`src/rtl/rock_pkg.sv`:
```
// Shared types for the rocker step scheduler: FSM state encoding,
// step codes and default level sizing.
package rock_pkg;

    localparam int LVL_W_DEF   = 3;
    localparam int LVL_MAX_DEF = 4;

    typedef enum logic [2:0] {
        S_SETTLE    = 3'd0,
        S_WAIT_EVAL = 3'd1,
        S_STEP      = 3'd2,
        S_DONE      = 3'd3,
        S_FAULT     = 3'd4
    } state_t;

    localparam logic [1:0] STEP_NONE     = 2'd0;
    localparam logic [1:0] STEP_AMP_DEC  = 2'd1;
    localparam logic [1:0] STEP_FREQ_INC = 2'd2;
    localparam logic [1:0] STEP_FREQ_DEC = 2'd3;

endpackage

```
`src/rtl/tick_counter.sv`:
```
// Tick-enabled up-counter with synchronous clear and a terminal flag.
// Ports: clk, reset (sync, active-high), clr, en, limit -> at_limit.
module tick_counter #(
    parameter int W = 5
) (
    input  logic         clk,
    input  logic         reset,
    input  logic         clr,
    input  logic         en,
    input  logic [W-1:0] limit,
    output logic         at_limit
);

    logic [W-1:0] count;

    always_ff @(posedge clk) begin
        if (reset || clr) begin
            count <= '0;
        end else if (en) begin
            count <= count + W'(1);
        end
    end

    // High while the count sits on its last value, so the next
    // enabled tick is the terminal one.
    assign at_limit = (count == limit);

endmodule

```
`src/rtl/rock_step_scheduler.sv`:
```
// Sequences rocker amplitude/frequency levels from stress evaluations.
// Ports: clk, reset, tick, eval_valid/down/err in; A, F, step strobes,
// done, fault and debug state out.
module rock_step_scheduler
    import rock_pkg::*;
#(
    parameter int LVL_W        = LVL_W_DEF,
    parameter int LVL_MAX      = LVL_MAX_DEF,
    parameter int SETTLE_TICKS = 8,
    parameter int EVAL_TIMEOUT = 16,
    parameter int ERR_LIMIT    = 3
) (
    input  logic             clk,
    input  logic             reset,
    input  logic             tick,
    input  logic             eval_valid,
    input  logic             eval_down,
    input  logic             eval_err,
    output logic [LVL_W-1:0] A,
    output logic [LVL_W-1:0] F,
    output logic             amp_dec,
    output logic             freq_inc,
    output logic             freq_dec,
    output logic             done,
    output logic             fault,
    output logic [2:0]       state
);

    localparam int CNT_MAX = (SETTLE_TICKS > EVAL_TIMEOUT) ?
                             SETTLE_TICKS : EVAL_TIMEOUT;
    localparam int CNT_W   = $clog2(CNT_MAX + 1);
    localparam int ERR_W   = $clog2(ERR_LIMIT + 1);

    localparam logic [CNT_W-1:0] SETTLE_LAST  = CNT_W'(SETTLE_TICKS - 1);
    localparam logic [CNT_W-1:0] TIMEOUT_LAST = CNT_W'(EVAL_TIMEOUT - 1);
    localparam logic [LVL_W-1:0] LVL_TOP      = LVL_W'(LVL_MAX);
    localparam logic [ERR_W-1:0] ERR_TOP      = ERR_W'(ERR_LIMIT);

    state_t           state_q, state_d;
    logic [LVL_W-1:0] a_q, a_d, f_q, f_d;
    logic [ERR_W-1:0] err_q, err_d;
    logic             prev_q, prev_d;
    logic [1:0]       code_q, code_d;

    logic             cnt_clr;
    logic             cnt_en;
    logic [CNT_W-1:0] cnt_limit;
    logic             cnt_last;

    // One counter serves both the settle window and the eval timeout;
    // it restarts on every state change.
    tick_counter #(.W(CNT_W)) u_cnt (
        .clk      (clk),
        .reset    (reset),
        .clr      (cnt_clr),
        .en       (cnt_en),
        .limit    (cnt_limit),
        .at_limit (cnt_last)
    );

    always_ff @(posedge clk) begin
        if (reset) begin
            state_q <= S_SETTLE;
            a_q     <= LVL_TOP;
            f_q     <= LVL_TOP;
            err_q   <= '0;
            prev_q  <= 1'b0;
            code_q  <= STEP_NONE;
        end else begin
            state_q <= state_d;
            a_q     <= a_d;
            f_q     <= f_d;
            err_q   <= err_d;
            prev_q  <= prev_d;
            code_q  <= code_d;
        end
    end

    always_comb begin
        state_d   = state_q;
        a_d       = a_q;
        f_d       = f_q;
        err_d     = err_q;
        prev_d    = prev_q;
        code_d    = code_q;
        cnt_limit = SETTLE_LAST;
        cnt_en    = 1'b0;

        case (state_q)
            S_SETTLE: begin
                cnt_en = tick;
                if (tick && cnt_last) begin
                    state_d = S_WAIT_EVAL;
                end
            end
            S_WAIT_EVAL: begin
                cnt_limit = TIMEOUT_LAST;
                cnt_en    = tick && !eval_valid;
                if (eval_valid) begin
                    if (eval_err) begin
                        err_d = err_q + ERR_W'(1);
                        if (err_d == ERR_TOP) begin
                            state_d = S_FAULT;
                        end else if (f_q == LVL_TOP) begin
                            // Frequency already at the top: no step.
                            state_d = S_SETTLE;
                        end else begin
                            code_d  = STEP_FREQ_INC;
                            state_d = S_STEP;
                        end
                    end else if (eval_down && prev_q) begin
                        err_d   = '0;
                        prev_d  = 1'b1;
                        code_d  = STEP_AMP_DEC;
                        state_d = S_STEP;
                    end else if (eval_down) begin
                        // First decrease only arms the amplitude step.
                        err_d   = '0;
                        prev_d  = 1'b1;
                        state_d = S_SETTLE;
                    end else begin
                        prev_d  = 1'b0;
                        code_d  = (f_q != '0) ? STEP_FREQ_DEC : STEP_AMP_DEC;
                        state_d = S_STEP;
                    end
                end else if (tick && cnt_last) begin
                    state_d = S_FAULT;
                end
            end
            S_STEP: begin
                case (code_q)
                    STEP_AMP_DEC:  a_d = a_q - LVL_W'(1);
                    STEP_FREQ_INC: f_d = f_q + LVL_W'(1);
                    STEP_FREQ_DEC: f_d = f_q - LVL_W'(1);
                    default:       a_d = a_q;
                endcase
                state_d = (a_d == '0) ? S_DONE : S_SETTLE;
            end
            S_DONE:  state_d = S_DONE;
            S_FAULT: state_d = S_FAULT;
            default: state_d = S_FAULT;
        endcase

        cnt_clr = (state_d != state_q);
    end

    logic in_step;
    assign in_step  = (state_q == S_STEP) && !reset;

    assign amp_dec  = in_step && (code_q == STEP_AMP_DEC);
    assign freq_inc = in_step && (code_q == STEP_FREQ_INC);
    assign freq_dec = in_step && (code_q == STEP_FREQ_DEC);

    assign A     = a_q;
    assign F     = f_q;
    assign done  = (state_q == S_DONE);
    assign fault = (state_q == S_FAULT);
    assign state = state_q;

endmodule

```
`config.mk`:
```
export PLATFORM = ihp-sg13g2
export DESIGN_NAME = rock_step_scheduler
export DESIGN_NICKNAME = d
export VERILOG_FILES = /design/src/rtl/rock_pkg.sv /design/src/rtl/tick_counter.sv /design/src/rtl/rock_step_scheduler.sv
export SDC_FILE = /design/constraint.sdc
export NUM_CORES = 1
export LEC_CHECK = 0
export BUFFER_PORTS_ARGS = -buffer_cell sg13g2_buf_4
export CAP_MARGIN = 10
export CORE_AREA = 35 35 98 101
export CTS_BUF_LIST = sg13g2_buf_8
export CTS_CLUSTER_SIZE = 6
export DETAILED_ROUTE_END_ITERATION = 8
export DIE_AREA = 0 0 133 136
export GPL_TIMING_DRIVEN = 0
export PLACE_DENSITY = 0.86
export SYNTH_ARGS = -nofsm -noshare
export SYNTH_HDL_FRONTEND = slang
export SYNTH_SLANG_ARGS = --single-unit
```
`constraint.sdc`:
```
create_clock -name clk -period 1.43 [get_ports clk]
set_clock_uncertainty 0.1 [all_clocks]
set_input_delay 0.286 -clock clk [delete_from_list [all_inputs] [get_ports clk]]
set_output_delay 0.286 -clock clk [all_outputs]
set_load 0.05 [all_outputs]
```
Word level (Yosys, flattened, before mapping)

Cells that the tools add are included.

Add/subtract/negate cells: 5
Equal/unequal tests: 14
Muxes and demuxes: 26
Bitwise operators: 1
Reductions and logical operators: 19

Operators by type and width:

| cell                | number |
|---|---|
| $mux 2              | 13 |
| $mux 3              | 7 |
| $pmux 3 s4          | 1 |
| $logic_and 1x1->1   | 7 |
| $eq 2x2->1 const B  | 3 |
| $eq 3x2->1 const B  | 2 |
| $eq 3x3->1 const B  | 2 |
| $logic_not 3->1     | 2 |
| $pmux 3 s2          | 1 |
| $reduce_and 3->1    | 2 |
| $reduce_bool 3->1   | 2 |
| $sub 3x1->3 const B | 2 |
| $add 5x1->5 const B | 1 |
| $eq 5x4->1          | 1 |
| $reduce_and 5->1    | 1 |
| $mux 4              | 1 |
| $ne 2x2->1 const B  | 2 |
| $add 3x1->3 const B | 1 |
| $eq 3x1->1 const B  | 1 |
| $ne 3x1->1 const B  | 1 |
| $ne 3x3->1          | 1 |
| $add 2x1->2 const B | 1 |
| $eq 2x1->1 const B  | 1 |
| $logic_not 1->1     | 2 |
| 6 further kinds     | 7 |

Register bits: 19
Input bits: 6
Output and inout port bits: 14
Logic and storage cells: 72

Longest topological paths before layout

Gate-level depths: netlist of the first run.

Word-level depth: 9
Mapped depth: 6
Gate-level depth less buffers: 5

Cells and area by module

Synthesis of the first run repeated with hierarchy kept, for this count alone.

Cell total of the unflattened synthesis: 136
Area total of the unflattened synthesis: 2,068.3 µm²

By module, submodules not included:

| module              | instances | cells an instance | area an instance (µm²) | seq. area each (µm²) |
|---|---|---|---|---|
| rock_step_scheduler | 1         | 107               | 1,565.8                | 685.8 |
| tick_counter        | 1         | 29                | 502.6                  | 244.9 |

Worst setup path before layout of the first run

OpenSTA, ideal clock, no wires.

Path type: register -> output
Start point: register state_q[0], in the netlist state[0]
End point: output port freq_dec
Arrival time: 1,181 ps
Required time: 1,044 ps
Setup slack: -137 ps
Cell stages (with the launch flop): 4
Path buffers: 0
Cell sequence: dfrbpq_1 nor2_1 nand3_1 nor3_1

Word-level cells in the longest chain between the ends: 3

Ends and longest elaborated chain:

| element                | RTL line                   | text |
|---|---|---|
| from (decl)            | rock_step_scheduler.sv:39  | `state_t state_q, state_d;` |
| from (signal assigned) | rock_step_scheduler.sv:70  | `state_q <= state_d;` |
| $eq 3x2->1             | rock_step_scheduler.sv:148 | `assign in_step = (state_q == S_STEP) && !reset;` |
| $logic_and 1x1->1      | rock_step_scheduler.sv:148 |  |
| $logic_and 1x1->1      | rock_step_scheduler.sv:152 | `assign freq_dec = in_step && (code_q == STEP_FREQ_DEC);` |
| to (decl)              | rock_step_scheduler.sv:23  | `output logic freq_dec,` |

No other way between the ends.

Final worst setup path of the first run

Start point: register code_q[0]
End point: register u_cnt.count[2]

Word-level cells in the longest chain between the ends: 8

Ends and longest elaborated chain:

| element                | RTL line                   | text |
|---|---|---|
| from (decl)            | rock_step_scheduler.sv:43  | `logic [1:0] code_q, code_d;` |
| from (signal assigned) | rock_step_scheduler.sv:75  | `code_q <= code_d;` |
| $eq 2x1->1             | rock_step_scheduler.sv:131 | `case (code_q)` |
| $mux 3                 | rock_step_scheduler.sv:131 |  |
| $mux 3                 | rock_step_scheduler.sv:89  | `case (state_q)` |
| $logic_not 3->1        | rock_step_scheduler.sv:137 | `state_d = (a_d == '0) ? S_DONE : S_SETTLE;` |
| $mux 2                 | rock_step_scheduler.sv:137 |  |
| $pmux 3 s4             | rock_step_scheduler.sv:89  |  |
| $ne 3x3->1             | rock_step_scheduler.sv:144 | `cnt_clr = (state_d != state_q);` |
| $logic_or 1x1->1       | tick_counter.sv:17         | `if (reset \|\| clr) begin` |
| to (signal assigned)   | tick_counter.sv:20         | `count <= count + W'(1);` |
| to (decl)              | tick_counter.sv:14         | `logic [W-1:0] count;` |

No other way between the ends. The select of a mux whose other input is x is not followed.
A chain may end at the register's enable or synchronous reset.

==> impl_metrics.ini, run 1 <==
[timing]
drv_fanout = 0
max_freq_mhz = 712
maxSlewHeadroom_pct = 90.2
finalWorstSetupSlack_ns = 0.0247
finalSetupViolCount = 0
hold_violations = 0
drv_slew = 0
worst_slew_pin_slew_ns = 0.246
period_minus_slack_ns = 1.41
holdWs_ns = 0.193
fin_crit_sh_pct = 98.3

[power]
power_density_nw_per_um2 = 441
leakage_nw = 86.5
peakVddDrop_v = 0.00275

[finish]
fillers = 202
layout-drive-gt1-share_pct = 16.9
final_cell_mix = buf_4 (20), dfrbpq_1 (19), tiehi (19), nor2_1 (19), buf_1 (12)
antenna_cells = 0
syn_to_final_growth_pct = 31.4
final_common_cell = buf_4
nets = 190

[route]
drc = 0
drt-total-wl_um = 4250
num_vias = 1067
dr.first_iter.drc_count = 97
ant_nets = 0
dr.pass1.iters = 4
drt-vias-per-instance = 5.83
wl_per_cell_um = 23.2

[logic_synthesis]
synthCells = 128
synth_top_area_cell = dfrbpq_1
synthFlopType = dfrbpq_1
synth.area.top_cells = dfrbpq_1 (47%), nor2_1 (7.3%), xnor2_1 (4.4%), nand3_1 (4.1%), mux2_1 (3.6%)
syn_area_per_cell_um2 = 15.6
seq_area_frac_synth_pct = 46.6
netlist_area_um2 = 2000
yosys.area.top_type_share_pct = 46.6
ys_ff_latch = 19
ys_types = 28
ys.warnings.count = 1

[outcome]
outcome = completed

[clock_network]
cts-root-buf = buf_8
htreeDepth = 2
path_clk_slew_ns = 0.03
clock_latency_ns = 0.14
cts_buffers = 5
cts-hold-fix-buffers = 0
cts_tree = built
clockBufferDepth = 2
clock_sinks = 19

[grt]
first_global_vias = 1041
gr-total-overflow = 0
grt.total_usage_pct = 3.18
antenna_found_initial = 0
grt_max_degree = 9
grt_pass1_wl_um = 6360

[job]
cap_viol_max_count = 0

[critical_path]
path_cells = nor2b_2, xor2_1, o21ai_1, buf_1, or3_1, a221oi_1
crit_type = flop to flop
critical-path-top-delay-family = compound AO/OA/AOI/OAI gates
r2r_slack_ns = 0.02
worstPathRequired_ns = 1.31
arrival_ns = 1.29
critPathSlowestCell = dfrbpq_1
crit_fanout = 5
cpPeakStageDelay_ns = 0.23
end_kind = flop
path_buf_inv = 1
startpoint_type = flop
r2r_cells = 6
rr_endpoint = u_cnt.count[2]$_SDFFE_PP0P_
crit-reg2reg-launch = code_q[0]$_SDFFE_PP0P_

[floorplanning]
num_io_pins = 20
num_rows = 16
start_util_pct = 52.6
die_x_um = 133
core_um2 = 3800
well_tap_count = 0
die-area_um2 = 18100
die_h_um = 136

[place]
finalWeightedCongestion = 0.482
portBuffers = 19
pre_cts_ws_ns = -0.00215
dp_hpwl_um = 3230

[worst_hold_path]
worstHoldStart = reset
holdPathEnd = state[2]$_SDFF_PP0_
min-delay-path-class = input pin to flop
hold_depth = 2
-- where the power goes --
group / internal [mW] / switching, mW
Combinational: 0.0156 / 0.0249
Clock: 0.259 / 0.137
Sequential: 0.719 / 0.00298
Total: 0.994 / 0.165
-- synthesized netlist by cell type (2+ instances only) --
cell,instances
nor2_1,20
dfrbpq_1,19
nand2_1,9
nand3_1,9
o21ai_1,8
inv_1,7
xnor2_1,6
a21oi_1,5
nor3_1,5
a221oi_1,4
mux2_1,4
nand2b_1,4
nand4_1,4
nor2b_1,4
and2_1,3
xor2_1,3
nor2b_2,2
or3_1,2
-- registers in the layout (all words and copies together), names as in the netlist --
| signal | cells |
|---|---|
| code_q | 2 |
| state | 3 |
| A | 3 |
| err_q | 2 |
| F | 3 |
| u_cnt.count | 5 |
| prev_q | 1 |
-- what timing repair did --
action,4_1_cts,5_1_grt
resized for setup,0,3
pin swaps,2,5
endpoints found under the setup margin,5,10
setup buffers,3,7
-- cell families after synthesis --
family	count (synthesis)	share of synthesized area, %
AOI/OAI and AO/OA	19	9.98
xor gates and xnor gates	9	6.53
buffers and inverters	9	3.45
DFF	19	46.6
muxes	4	3.63
other	1	0.363
and+or+nand+nor	67	29.5
-- layout make-up --
cell class,instances,area (um^2),share of cell area (%)
multi-input cells,99,996,37.9
flip-flops and latches,19,931,35.4
repair buffers,31,370,14.1
tie cells,19,138,5.25
clock buffers,5,118,4.49
inverters,7,38.1,1.45
plain buffers,2,30.8,1.17
clock inverters,1,5.44,0.207
-- through the flow --
| stage | TNS (ns) | area (um^2) | utilization (%) | instances | power [mW] |
|---|---|---|---|---|---|
| after CTS | 0 | 2570 | 67.5 | 176 | 1.16 |
| after floorplan | -0.273 | 2130 | - | 146 | 0.748 |
| after detailed placement | -0.00215 | 2420 | 63.6 | 167 | 0.765 |
| after global placement | 0 | 2410 | 63.3 | 165 | 0.763 |
| final | 0 | 2630 | 69.1 | 183 | 1.16 |
| after global routing | -0.141 | 2630 | 69.1 | 183 | 1.19 |
-- per-layer routing --
| metal | track usage (%) | wire, um |
|---|---|---|
| Metal3 | 4.79 | 1610 |
| Metal2 | 8.34 | 2410 |
| Metal5 | 0 | 0 |
| Metal4 | 0 | 225 |
-- worst max path at each step --
stage                           startpoint                     endpoint  slack [ns]  cells after the start
CTS                    state[1]$_SDFF_PP0_                      amp_dec       0.006                      5
floorplan              state[0]$_SDFF_PP0_                     freq_dec       -0.14                      3
global placement                      tick  u_cnt.count[2]$_SDFFE_PP0P_        0.04                      6
global route           state[0]$_SDFF_PP0_  u_cnt.count[2]$_SDFFE_PP0P_       -0.07                      5
finish              code_q[0]$_SDFFE_PP0P_  u_cnt.count[2]$_SDFFE_PP0P_        0.02                      6
detailed placement     state[1]$_SDFF_PP0_  u_cnt.count[4]$_SDFFE_PP0P_      -0.002                      6
No activity file was read; power rests on OpenSTA's default activity.
==> run 2, diff against run 1 <==
CORE_AREA = 18 18 81 84   (was 35 35 98 101)
DIE_AREA = 0 0 99 102   (was 0 0 133 136)
==> impl_metrics.ini, run 2 (synthesized netlist as in run 1, its figures left out) <==
[place]
dp_hpwl_um = 2900
portBuffers = 19
finalWeightedCongestion = 0.506

[timing]
drv_fanout = 0
tns_ns = 0
hold_violations = 0
worst_slew_pin_slew_ns = 0.225
maxSlewHeadroom_pct = 91.0
rsz0062_at_grt = true
finalSetupViolCount = 0
max_freq_mhz = 725
period_minus_slack_ns = 1.38
fin_crit_sh_pct = 96.5
drv_slew = 0

[grt]
grt.total_usage_pct = 5.49
gr-total-overflow = 0
antenna_found_initial = 0
grt_max_degree = 9
grt_pass1_wl_um = 5940
first_global_vias = 1006

[clock_network]
clock_sinks = 19
htreeDepth = 2
cts_tree = built
clock_latency_ns = 0.14
clockBufferDepth = 2
path_clk_slew_ns = 0.03
cts-hold-fix-buffers = 0
cts-root-buf = buf_8
cts_buffers = 5

[finish]
nets = 190
regMostFlops = u_cnt.count
final_cell_mix = buf_4 (20), dfrbpq_1 (19), tiehi (19), nor2_1 (19), buf_1 (11)
layout-drive-gt1-share_pct = 17.5
fillers = 202
final_util_pct = 65.6
final_common_cell = buf_4
largest_reg_flops = 5
antenna_cells = 0
syn_to_final_growth_pct = 31.5

[critical_path]
crit_type = flop to primary output
critPathSlowestCell = dfrbpq_1
crit_fanout = 8
arrival_ns = 0.99
crit_start = state[1]$_SDFF_PP0_
r2r_cells = 5
crit-reg2reg-launch = u_cnt.count[1]$_SDFFE_PP0P_
end_kind = primary output
startpoint_type = flop
worstPathRequired_ns = 1.04
path_cells = buf_8, buf_2, nand3_1, nor3_1, buf_4
cpPeakStageDelay_ns = 0.20

[route]
drc = 0
wl_metal2_um = 1940
num_vias = 1039
drt-vias-per-instance = 5.68
dr_wl_metal3_um = 1530
dr.pass1.iters = 4
dr.first_iter.drc_count = 58
ant_nets = 0
drt-total-wl_um = 3690
dr_wl_metal4_um = 226
wl_per_cell_um = 20.2

[power]
leakage_nw = 103
power_density_nw_per_um2 = 441
peakVddDrop_v = 0.00431

[floorplanning]
well_tap_count = 0
num_io_pins = 20
die-area_um2 = 10100
die_x_um = 99
die_h_um = 102
start_util_pct = 49.9
num_rows = 17
core_um2 = 4010

[worst_hold_path]
min-delay-path-class = input pin to flop
worstHoldStart = reset
hold_depth = 2

[job]
cap_viol_max_count = 0

[outcome]
outcome = completed
[run 2: cell count changes in the layout (fill, tap and decap cells not counted)]
cell   previous run  this run
buf_1            12        11
buf_2             0         1
[run 2: final cells by class]
type	count	area (um^2)	area share, %
inverters	7	38.1	1.45
multi-input cells	99	996	37.9
flip-flops and latches	19	931	35.4
repair buffers	31	372	14.1
tie cells	19	138	5.24
clock inverters	1	5.44	0.207
plain buffers	2	30.8	1.17
clock buffers	5	118	4.49
[run 2: path summary, 6_finish.rpt]
kind                                       to  slack [ns]
hold reg to reg           state[2]$_SDFF_PP0_        0.22
setup reg to reg  u_cnt.count[3]$_SDFFE_PP0P_        0.08
setup / recovery                     freq_dec        0.05
hold / removal         code_q[1]$_SDFFE_PP0P_        0.20
[run 2: critical path, delay by kind of cell, from the launching register on]
family                 cells  cell delay, ns
buffers and inverters      3            0.35
and+or+nand+nor            2            0.30
DFF                        1            0.20
[run 2: report_power, final]
| part | total, mW | internal, mW | switching (mW) |
|---|---|---|---|
| sequential | 0.722 | 0.719 | 0.00277 |
| clock | 0.397 | 0.259 | 0.138 |
| combinational | 0.0403 | 0.0156 | 0.0246 |
[run 2: stage by stage]
step | instance area, um^2 | setup slack [ns] | cells | power (mW) | hold WS, ns
2_1_floorplan | 2130 | -0.137 | 146 | 0.748 | 0.184
3_3_place_gp | 2410 | 0.0489 | 165 | 0.764 | 0.210
3_5_place_dp | 2420 | -0.0290 | 167 | 0.766 | 0.215
4_1_cts | 2560 | 0.0350 | 175 | 1.16 | 0.193
5_1_grt | 2630 | -0.0251 | 183 | 1.20 | 0.192
6_report | 2630 | 0.0502 | 183 | 1.16 | 0.197
[run 2: layer usage]
layer,share of wire (%),track usage [%]
Metal3,41,8.14
Metal4,6.1,0
Metal5,0,0
Metal2,52,14.4
[run 2: timing repair]
action | 4_1_cts | 5_1_grt
endpoints found under the hold margin | 0 | 0
gates cloned | 0 | 0
gates resized for setup | 1 | 1
endpoints found under the setup margin | 2 | 7
setup buffers | 2 | 8
pin swaps | 1 | 5
==> run 3, diff against run 2 <==
RECOVER_POWER = 100   (was not set)
==> impl_metrics.ini, run 3 (synthesized netlist as in run 1, its figures left out) <==
[outcome]
outcome = completed

[finish]
multi_input_area_um2 = 996
layout-drive-gt1-share_pct = 14.8
final_util_pct = 64.7
fin_cells = 183
syn_to_final_growth_pct = 29.7
design_area_um2 = 2590
regMostFlops = u_cnt.count
final_cell_mix = dfrbpq_1 (19), tiehi (19), nor2_1 (19)
nets = 190
antenna_cells = 0
largest_reg_flops = 5
fillers = 206
ff_latch_area_um2 = 931

[clock_network]
path_clk_slew_ns = 0.03
cts_tree = built
htreeDepth = 2
clockBufferDepth = 2
cts-root-buf = buf_8
cts_buffers = 5
cts-hold-fix-buffers = 0
clock_sinks = 19
clock_latency_ns = 0.14

[timing]
rsz0062_at_grt = true
drv_slew = 0
drv_fanout = 0
fin_crit_sh_pct = 96.5
worst_slew_pin_slew_ns = 0.225
hold_violations = 0
period_minus_slack_ns = 1.38
finalWorstSetupSlack_ns = 0.0501
finalSetupViolCount = 0
tns_ns = 0
maxSlewHeadroom_pct = 91.0
holdWs_ns = 0.197
max_freq_mhz = 725

[route]
dr.first_iter.drc_count = 55
wl_per_cell_um = 20.3
dr_wl_metal4_um = 157
drc = 0
dr.pass1.iters = 4
ant_nets = 0
num_vias = 1035
drt-vias-per-instance = 5.66
wl_metal2_um = 2010
dr_wl_metal3_um = 1550
drt-total-wl_um = 3710

[grt]
grt_pass1_wl_um = 5940
grt_max_degree = 9
antenna_found_initial = 0
first_global_vias = 1006
gr-total-overflow = 0
grt.total_usage_pct = 5.49

[worst_hold_path]
min-delay-path-class = input pin to flop

[job]
cap_viol_max_count = 0

[place]
dp_cells = 167
dpl_cell_area_um2 = 2420
portBuffers = 19
dp_hpwl_um = 2900
finalWeightedCongestion = 0.506
pre_cts_ws_ns = -0.0290

[critical_path]
crit_type = flop to primary output
arrival_ns = 0.99
worstPathRequired_ns = 1.04
critical-path-top-delay-family = buffers and inverters
path_cells = buf_8, buf_2, nand3_1, nor3_1, buf_4
critPathSlowestCell = dfrbpq_1
end_kind = primary output
startpoint_type = flop
path_buf_inv = 3
crit-reg2reg-launch = u_cnt.count[1]$_SDFFE_PP0P_
crit_start = state[1]$_SDFF_PP0_
setup.worst_path.end = freq_dec
rr_endpoint = u_cnt.count[3]$_SDFFE_PP0P_
cpPeakStageDelay_ns = 0.20
r2r_slack_ns = 0.08
r2r_cells = 5
crit_fanout = 8
path_depth = 5

[floorplanning]
die-area_um2 = 10100
start_util_pct = 49.9
well_tap_count = 0
die_h_um = 102
num_rows = 17
core_um2 = 4010
num_io_pins = 20
die_x_um = 99

[power]
power_density_nw_per_um2 = 447
peakVddDrop_v = 0.00464
leakage_nw = 104
finalPower_mw = 1.16
run 3: cell count changes in the layout (fill, tap and decap cells not counted):
| cell | previous run | this run |
|---|---|---|
| buf_1 | 11 | 16 |
| buf_4 | 20 | 15 |
run 3: worst reg2reg max path, delay by kind of cell, from the launching register on:
family / cells / stage delay [ns]
and+or+nand+nor: 3 / 0.48
muxes: 1 / 0.23
DFF: 1 / 0.20
AOI/OAI and AO/OA: 1 / 0.20
run 3: layer usage:
layer | up-vias | share of wire, % | track usage (%)
Metal1 | 548 | - | -
Metal2 | 455 | 54 | 14.4
Metal4 | 0 | 4.2 | 0
Metal5 | - | 0 | 0
Metal3 | 32 | 42 | 8.14
run 3: report_power, final:
| part | internal [mW] | total [mW] | switching (mW) |
|---|---|---|---|
| Clock | 0.259 | 0.397 | 0.138 |
| Sequential | 0.719 | 0.722 | 0.00277 |
| Combinational | 0.0156 | 0.0403 | 0.0246 |
| Total | 0.994 | 1.16 | 0.165 |
run 3: worst min path at each step:
| stage | from | to | slack (ns) | depth (start not counted) |
|---|---|---|---|---|
| 3_5_place_dp | code_q[1]$_SDFFE_PP0P_ | code_q[1]$_SDFFE_PP0P_ | 0.22 | 2 |
| 3_3_place_gp | u_cnt.count[2]$_SDFFE_PP0P_ | u_cnt.count[2]$_SDFFE_PP0P_ | 0.21 | 2 |
| 5_1_grt | reset | code_q[1]$_SDFFE_PP0P_ | 0.19 | 2 |
| 6_report | reset | code_q[1]$_SDFFE_PP0P_ | 0.20 | 2 |
| 2_1_floorplan | u_cnt.count[3]$_SDFFE_PP0P_ | state[2]$_SDFF_PP0_ | 0.18 | 2 |
| 4_1_cts | reset | code_q[1]$_SDFFE_PP0P_ | 0.19 | 2 |
run 3: what timing repair did:
| action | CTS | global route |
|---|---|---|
| gates resized for setup | 1 | 1 |
| endpoints found under the hold margin | 0 | 0 |
| endpoints found under the setup margin | 2 | 7 |
| pin swaps | 1 | 5 |
| setup buffers | 2 | 8 |
run 3: layout make-up:
type | count | area share (%)
Sequential cell | 19 | 35.9
Multi-Input combinational cell | 99 | 38.4
Buffer | 2 | 1.19
Inverter | 7 | 1.47
Timing Repair Buffer | 31 | 12.9
Tie cell | 19 | 5.32
Clock buffer | 5 | 4.55
Clock inverter | 1 | 0.210
